**src/rtl/bam_pkg.sv**
```systemverilog
// Shared definitions for the broken-array multiplier (h1/v11) and its downstream stages.
package bam_pkg;

    localparam int unsigned BAM8_H1V11_LSB = 11;
    localparam int unsigned BAM8_H1V11_MSB = 14;
    localparam int unsigned SAT_ADD_W      = 32;

    typedef enum logic {
        ACCUM = 1'b0,
        HOLD  = 1'b1
    } state_e;

    // Reference saturating add for any width up to SAT_ADD_W; returns {sat, sum}.
    function automatic logic [SAT_ADD_W:0] sat_add(
        input logic [SAT_ADD_W-1:0] acc,
        input logic [SAT_ADD_W-1:0] s,
        input int unsigned          w
    );
        logic [SAT_ADD_W:0] sum;
        logic [SAT_ADD_W:0] max;
        max = ((SAT_ADD_W+1)'(1) << w) - (SAT_ADD_W+1)'(1);
        sum = {1'b0, acc} + {1'b0, s};
        if (sum > max) begin
            return {1'b1, max[SAT_ADD_W-1:0]};
        end
        return {1'b0, sum[SAT_ADD_W-1:0]};
    endfunction

endpackage

```
**src/rtl/bam_prod_accumulator_sat_adder.sv**
```systemverilog
// ACC_W-bit saturating adder; carry_c flags that the true sum did not fit.
module bam_sat_adder #(
    parameter int unsigned ACC_W = 8
) (
    input  logic [ACC_W-1:0] a_i,
    input  logic [ACC_W-1:0] b_i,
    output logic [ACC_W-1:0] sum_c,
    output logic             carry_c
);

    logic [ACC_W:0] raw;

    always_comb begin
        raw     = {1'b0, a_i} + {1'b0, b_i};
        carry_c = raw[ACC_W];
        sum_c   = raw[ACC_W] ? {ACC_W{1'b1}} : raw[ACC_W-1:0];
    end

endmodule

```
**src/rtl/bam_prod_accumulator.sv**
```systemverilog
// Sums FRAME_LEN approximate products per frame into a narrow saturating accumulator
// and hands the total downstream over a valid/ready handshake.
module bam_prod_accumulator
    import bam_pkg::*;
#(
    parameter int unsigned PROD_W    = 16,
    parameter int unsigned TRUNC_LSB = BAM8_H1V11_LSB,
    parameter int unsigned PROD_MSB  = BAM8_H1V11_MSB,
    parameter int unsigned FRAME_LEN = 16,
    parameter int unsigned ACC_W     = 8
) (
    input  logic                       clk,
    input  logic                       rst_n,
    input  logic [PROD_W-1:0]          prod_i,
    input  logic                       prod_valid_i,
    output logic                       prod_ready_o,
    input  logic                       clear_i,
    output logic [ACC_W+TRUNC_LSB-1:0] acc_o,
    output logic                       acc_valid_o,
    input  logic                       acc_ready_i,
    output logic                       sat_o,
    output logic                       mask_err_o
);

    localparam int unsigned SUM_W = PROD_MSB - TRUNC_LSB + 1;
    localparam int unsigned CNT_W = $clog2(FRAME_LEN);
    localparam int unsigned OUT_W = ACC_W + TRUNC_LSB;
    // Bits the multiplier can actually drive; anything else must be zero.
    localparam logic [PROD_W-1:0] IN_MASK =
        PROD_W'(((64'(1) << (PROD_MSB + 1)) - 64'(1)) ^ ((64'(1) << TRUNC_LSB) - 64'(1)));

    state_e             state_q, state_d;
    logic [CNT_W-1:0]   count_q, count_d;
    logic [ACC_W-1:0]   acc_q, acc_d;
    logic               fsat_q, fsat_d;
    logic [OUT_W-1:0]   acc_o_q, acc_o_d;
    logic               sat_o_q, sat_o_d;
    logic               acc_valid_q, acc_valid_d;
    logic               prod_ready_q, prod_ready_d;
    logic               mask_err_q, mask_err_d;

    logic [SUM_W-1:0]   field;
    logic [ACC_W-1:0]   summand;
    logic [ACC_W-1:0]   add_sum;
    logic               add_carry;
    logic               accept;
    logic               last;

    assign field   = prod_i[PROD_MSB:TRUNC_LSB];
    assign summand = ACC_W'(field);
    assign accept  = prod_valid_i & prod_ready_q;
    assign last    = (count_q == CNT_W'(FRAME_LEN - 1));

    bam_sat_adder #(
        .ACC_W (ACC_W)
    ) u_sat_adder (
        .a_i     (acc_q),
        .b_i     (summand),
        .sum_c   (add_sum),
        .carry_c (add_carry)
    );

    // State register
    always_ff @(posedge clk) begin
        if (!rst_n) begin
            state_q <= ACCUM;
        end else begin
            state_q <= state_d;
        end
    end

    // Next-state: leave ACCUM on the frame's final accept, leave HOLD on consumer ready
    always_comb begin
        state_d = state_q;
        case (state_q)
            ACCUM:   if (accept && !clear_i && last) state_d = HOLD;
            HOLD:    if (acc_ready_i) state_d = ACCUM;
            default: state_d = ACCUM;
        endcase
    end

    // Datapath and output next values
    always_comb begin
        count_d      = count_q;
        acc_d        = acc_q;
        fsat_d       = fsat_q;
        acc_o_d      = acc_o_q;
        sat_o_d      = sat_o_q;
        mask_err_d   = mask_err_q | (accept & (|(prod_i & ~IN_MASK)));
        acc_valid_d  = (state_d == HOLD);
        prod_ready_d = (state_d == ACCUM);
        case (state_q)
            ACCUM: begin
                if (clear_i) begin
                    count_d = '0;
                    acc_d   = '0;
                    fsat_d  = 1'b0;
                end else if (accept) begin
                    acc_d  = add_sum;
                    fsat_d = fsat_q | add_carry;
                    if (last) begin
                        acc_o_d = {add_sum, {TRUNC_LSB{1'b0}}};
                        sat_o_d = fsat_q | add_carry;
                        count_d = '0;
                    end else begin
                        count_d = count_q + CNT_W'(1);
                    end
                end
            end
            HOLD: begin
                if (acc_ready_i) begin
                    acc_d  = '0;
                    fsat_d = 1'b0;
                end
            end
            default: begin
                acc_d = acc_q;
            end
        endcase
    end

    always_ff @(posedge clk) begin
        if (!rst_n) begin
            count_q      <= '0;
            acc_q        <= '0;
            fsat_q       <= 1'b0;
            acc_o_q      <= '0;
            sat_o_q      <= 1'b0;
            acc_valid_q  <= 1'b0;
            prod_ready_q <= 1'b1;
            mask_err_q   <= 1'b0;
        end else begin
            count_q      <= count_d;
            acc_q        <= acc_d;
            fsat_q       <= fsat_d;
            acc_o_q      <= acc_o_d;
            sat_o_q      <= sat_o_d;
            acc_valid_q  <= acc_valid_d;
            prod_ready_q <= prod_ready_d;
            mask_err_q   <= mask_err_d;
        end
    end

    assign prod_ready_o = prod_ready_q;
    assign acc_o        = acc_o_q;
    assign acc_valid_o  = acc_valid_q;
    assign sat_o        = sat_o_q;
    assign mask_err_o   = mask_err_q;

endmodule

```
**config.mk**
```make
export PLATFORM = asap7
export DESIGN_NAME = bam_prod_accumulator
export DESIGN_NICKNAME = d
export VERILOG_FILES = /design/src/rtl/bam_pkg.sv /design/src/rtl/bam_prod_accumulator_sat_adder.sv /design/src/rtl/bam_prod_accumulator.sv
export SDC_FILE = /design/constraint.sdc
export NUM_CORES = 1
export LEC_CHECK = 0
export BUFFER_PORTS_ARGS = -buffer_cell BUFx2_ASAP7_75t_R
export CAP_MARGIN = 20
export CORE_MARGIN = 2
export CORE_UTILIZATION = 50
export CORNER = BC
export DETAILED_ROUTE_END_ITERATION = 10
export PLACE_DENSITY = 0.74
export SETUP_SLACK_MARGIN = 40.0
export SLEW_MARGIN = 10
export SYNTH_ARGS = -nofsm -noshare
export SYNTH_HDL_FRONTEND = slang
export SYNTH_SLANG_ARGS = --single-unit
```
**constraint.sdc**
```tcl
# times in ps, capacitances in fF
create_clock -name clk -period 440 [get_ports clk]
set_clock_uncertainty 10 [all_clocks]
set_input_delay 44 -clock clk [delete_from_list [all_inputs] [get_ports clk]]
set_output_delay 44 -clock clk [all_outputs]
set_load 5 [all_outputs]
```
* Yosys cells after proc, flatten, opt, wreduce, memory -nomap -nowiden
Index checks and enable logic that the tools add are counted.
** Word-level totals
- Word-level logic and storage cells :: 43
- Output and inout port bits :: 23
- Register bits :: 25
- Input bits :: 21
** Cells by class
- Muxes and demuxes :: 15
- Add/sub/neg operators :: 2
- Bitwise logic cells :: 7
- Eq/ne operators :: 3
- Reduce and logical (&&, ||, !) cells :: 8
** Operators by type and width (count)
- 2-to-1 mux 8 bit :: 4
- one-hot mux 8 bit (2 select lines) :: 1
- 2-to-1 mux 4 bit :: 3
- OR reduction 12 bit :: 1
- adder 8 x 4 -> 9 bit :: 1
- 2-to-1 mux 1 bit :: 5
- adder 4 x 1 -> 4 bit, second input constant :: 1
- == test 4 bit, second input constant :: 1
- one-hot mux 1 bit (2 select lines) :: 2
- AND reduction 2 bit :: 2
- AND reduction 4 bit :: 1
- inequality test 3 bit, second input constant :: 1
- NOT 1 bit :: 3
- bitwise AND 1 bit :: 2
- logical AND 1 bit :: 2
- inequality test 2 bit, second input constant :: 1
- OR 1 bit :: 2
- nonzero test 2 bit :: 1
- logical NOT 1 bit :: 1

* Depth between registers and ports, before layout
- Word-level depth :: 6
- Mapped depth :: 10
- Depth with buffers taken out :: 9

* Hierarchy
A second synthesis with hierarchy kept.
** Unflattened totals
- Cells, all modules :: 192
- Area total of the unflattened synthesis :: 23.241 sq um
** By module, submodules not included
- bam_prod_accumulator :: area each 17.802 sq um, seq. area each 7.290 sq um, cells an instance 146, instances 1
- bam_sat_adder :: area each 5.438 sq um, seq. area each 0.000 sq um, cells an instance 46, instances 1

* Least setup slack after synthesis
OpenSTA, ideal clock, no wires.
- Path kind :: reg2reg
- Start point :: reg acc_q[0]
- End point :: reg acc_q[5]
- Setup time :: 15.1 ps
- Path buffers :: 1
- Data required time :: 414.9 ps
- Arrival time :: 221.3 ps
- Stages on the path, launching flop included :: 11
- Setup slack :: 193.6 ps
- Period minus slack after synthesis :: 246.4 ps
- Cell sequence :: DFFHQNx1 -> INVx1 -> NAND2x1 -> FAx1 -> OR2x2 -> AO221x1 -> AND4x1 -> BUFx2 -> AND2x2 -> AO21x1 -> OA21x2
** On the way
- Word-level cells in the longest chain between the ends :: 5
** RTL lines
- from (decl) :: line bam_prod_accumulator.sv:34 : logic [ACC_W-1:0] acc_q, acc_d;
- from (signal assigned) :: line bam_prod_accumulator.sv:125 : acc_q <= '0;
- from (signal assigned) :: line bam_prod_accumulator.sv:134 : acc_q <= acc_d;
- adder 8 x 4 -> 9 bit :: line bam_prod_accumulator_sat_adder.sv:14 : raw = {1'b0, a_i} + {1'b0, b_i};
- 2-to-1 mux 8 bit :: line bam_prod_accumulator_sat_adder.sv:16 : sum_c = raw[ACC_W] ? {ACC_W{1'b1}} : raw[ACC_W-1:0];
- 2-to-1 mux 8 bit :: line bam_prod_accumulator.sv:98 : end else if (accept) begin
- 2-to-1 mux 8 bit :: line bam_prod_accumulator.sv:94 : if (clear_i) begin
- one-hot mux 8 bit (2 select lines) :: line bam_prod_accumulator.sv:92 : case (state_q)
No other way between the ends. The select of a mux whose other input is x is not followed.
A chain may end at the register's enable or synchronous reset.

* Worst setup path in the final report
Same ends and word-level chain as after synthesis.

==> run metrics <==
final worst-path cycle share=59.08%; # diodes=0; part of the Yosys area used for sequential elements=33.69%; last weighted congestion value of the routability-driven placer=0.4869; largest driver fanout on the critical path=10; Post-Syn Area=21.64 um^2; final setup fails=0; clock transition at the registers of the reported paths=31 ps; Static Leakage=15.75 nW; worst setup path class=reg2reg; routed wire length on M4=33 um; clock root buffer master=BUFx2_ASAP7_75t_R; result of the run=finished clean; Data required, critical path=459 ps; class of the most critical hold timing path=in2reg; cells traversed along the worst timing path=INVx1 -> NAND2x1 -> FAx1 -> OR2x2 -> AO221x1 -> AND4x1 -> AND2x2 -> AO21x1 -> OA21x2; quantity of hold-fixing buffers added after cts=0; most frequent cell after synthesis=INVx1_ASAP7_75t_R; final critical-path setup slack=180.0 ps; DRC violation count after routing=0; worst-case clock buffer depth=2; Synth top cells by count=INVx1_ASAP7_75t_R, DFFHQNx1_ASAP7_75t_R, BUFx2_ASAP7_75t_R, OA21x2_ASAP7_75t_R, AND2x2_ASAP7_75t_R; Levels on crit path=9; Area contributors post-synth=DFFHQNx1_ASAP7_75t_R, OA21x2_ASAP7_75t_R, OA211x2_ASAP7_75t_R, AND2x2_ASAP7_75t_R, INVx1_ASAP7_75t_R; DRT antenna net count=0; height of the die=10.58 um; largest area contributor in the synthesized netlist=DFFHQNx1_ASAP7_75t_R; Routed wire per std cell=1.682 um; wire length of the first global-routing pass=689 um; fraction of synthesis flops using an asynchronous set or reset pin=0%; growth of design area from synthesis to finish=13.95%; Max-Slew Margin vs Limit=74.81%; summed negative setup slack over all endpoints=0 ps; number of instances in the synthesized netlist=183; DRT iter0 DRCs=19; number of warnings printed during yosys synthesis=1; worst hold path cell count=3; highest-delay cell along the critical path=DFFHQNx1_ASAP7_75t_R; pwr dens=6235 nW/um^2; transition at the pin with the smallest max-transition slack=80.60 ps; delay of the slowest cell on the worst path=47 ps; TritonCTS clock tree=done; Critical path buffers and inverters=1; WL M3=201 um; Crit path arrival time=279 ps; NumNets Final=235; maximum number of pins on one net before global-route repair=26; Setup crit end kind=register; post-route cell area=24.65 um^2; final hold violations=0; total clock sinks=25; post-place setup slack=175.4 ps; Die Footprint=111.9 um^2; Worst R2R Path Depth=9; kind of launch point of the worst setup path=register; MaxCap Viol Count=0; top flip-flop cell by instance count after synthesis=DFFHQNx1_ASAP7_75t_R; maximum operating frequency=3847 MHz; share of final-layout standard cells stronger than drive strength 1=41.98%; initial standard-cell utilization of the core=53.77%; Top delay family on crit path=simple AND/OR/NAND/NOR gates; core area=40.24 um^2; total power of the final layout=0.1537 mW; count of H-tree levels built during CTS=1; Overall Global Routing Usage=4.728%; iteration count of the initial detailed-routing pass=2; Routed Wire Length=434 um; post-CTS setup buffer count=0; Worst IR Drop VDD=0.001996 V; mean area per synthesized cell=0.1182 um^2; WL M2=165 um; Vias/cell=6.446; flip-flop and latch count after synthesis=25; number of distinct library cell variants in the gate-level netlist after synthesis=30; post-cts gate resize count=0; width of the die=10.58 um; vias in the first global route=1488; Post-Place Cell Area=24.36 um^2; I/O pin count=44; DP Wirelength=368 um; setup repair after global routing missed its margin=no; Vias=1663; count of pins over their slew limit=0; number of buffers added by the clock tree synthesis step=3; site row count=23; total overflow reported by the global router=0; number of input and output port buffers inserted=32; post-layout min period=260.0 ps; Skew-Pair Late Insertion Delay=37 ps; Synth top area share=33.69%
## final cells by class
| type | instances | area [um^2] |
|---|---|---|
| fill | 239 | 15.59 |
| multi-input combinational | 112 | 11.63 |
| sequential | 25 | 7.290 |
| timing repair buffer | 32 | 2.333 |
| tap | 46 | 1.341 |
| inverter | 28 | 1.283 |
| tie | 11 | 0.4811 |
| clock buffer | 4 | 0.2916 |
## cell families after synthesis
kind of cell    after synthesis  share of synthesized area [%]
other cells                   1                         0.2022
buf+inv                      45                          12.33
compound gates               53                          26.75
xor+xnor                      5                          3.706
fa+ha+maj                     1                         0.9434
flops                        25                          33.69
simple gates                 53                          22.37
## tightest hold or removal path: stages
cell and delay (ps):
BUFx2_ASAP7_75t_R 13, NOR2x1_ASAP7_75t_R 9, OAI21x1_ASAP7_75t_R 9
## power breakdown
part	leakage, nW	switching (mW)	internal (mW)
clock	0.174	0.0258	0.0122
sequential	4.07	0.00122	0.0866
combinational	11.5	0.0155	0.0124
total	15.7	0.0425	0.111
## metrics by stage
stage | hold WS [ps] | cells | util, %
after floorplan | 29.30 | 193 | -
after global placement | 36.30 | 254 | 60.54
after detailed placement | 37.05 | 254 | 60.54
after CTS | 15.89 | 258 | 61.27
after global routing | 15.05 | 258 | 61.27
final | 15.55 | 258 | 61.27
## sequential cells by signal, indices dropped and copies added, names as in the netlist
register      count
acc_q             8
count_q           4
prod_ready_o      1
acc_o             8
sat_o             1
acc_valid_o       1
mask_err_o        1
fsat_q            1
## cell usage in the layout, fill, tap and decap left out
cell type and n:
AND2x2_ASAP7_75t_R 14, AND3x1_ASAP7_75t_R 7, AND3x2_ASAP7_75t_R 1, AND4x1_ASAP7_75t_R 2, AO21x1_ASAP7_75t_R 11, AO221x1_ASAP7_75t_R 2
AO22x1_ASAP7_75t_R 2, AO32x1_ASAP7_75t_R 3, AOI21x1_ASAP7_75t_R 2, BUFx2_ASAP7_75t_R 36, DFFHQNx1_ASAP7_75t_R 25, FAx1_ASAP7_75t_R 1
INVx1_ASAP7_75t_R 27, INVx5_ASAP7_75t_R 1, NAND2x1_ASAP7_75t_R 7, NOR2x1_ASAP7_75t_R 3, NOR2x2_ASAP7_75t_R 1, OA211x2_ASAP7_75t_R 11
OA21x2_ASAP7_75t_R 15, OA22x2_ASAP7_75t_R 1, OAI21x1_ASAP7_75t_R 5, OAI22x1_ASAP7_75t_R 1, OR2x2_ASAP7_75t_R 4, OR3x1_ASAP7_75t_R 9
OR4x1_ASAP7_75t_R 3, OR5x1_ASAP7_75t_R 2, TIELOx1_ASAP7_75t_R 11, XNOR2x2_ASAP7_75t_R 4, XOR2x2_ASAP7_75t_R 1
## routing by layer
metal / global-route usage (%) / part of all wire, %
M3: 9.063 / 46
M7: 0 / 0
M2: 9.852 / 38
M4: 1.558 / 7.6
M5: 2.571 / 7.6
M6: 0 / 0
## worst paths after layout
| check | start | end | slack, ps |
|---|---|---|---|
| max | acc_q[0]$_SDFFE_PN0P_ | acc_q[5]$_SDFFE_PN0P_ | 180 |
| min | acc_ready_i | prod_ready_o$_SDFF_PN1_ | 16 |
| max reg2reg | acc_q[0]$_SDFFE_PN0P_ | acc_q[5]$_SDFFE_PN0P_ | 180 |
| min reg2reg | mask_err_o$_SDFF_PN0_ | mask_err_o$_SDFF_PN0_ | 38 |
No activity file was read; power rests on OpenSTA's default activity.
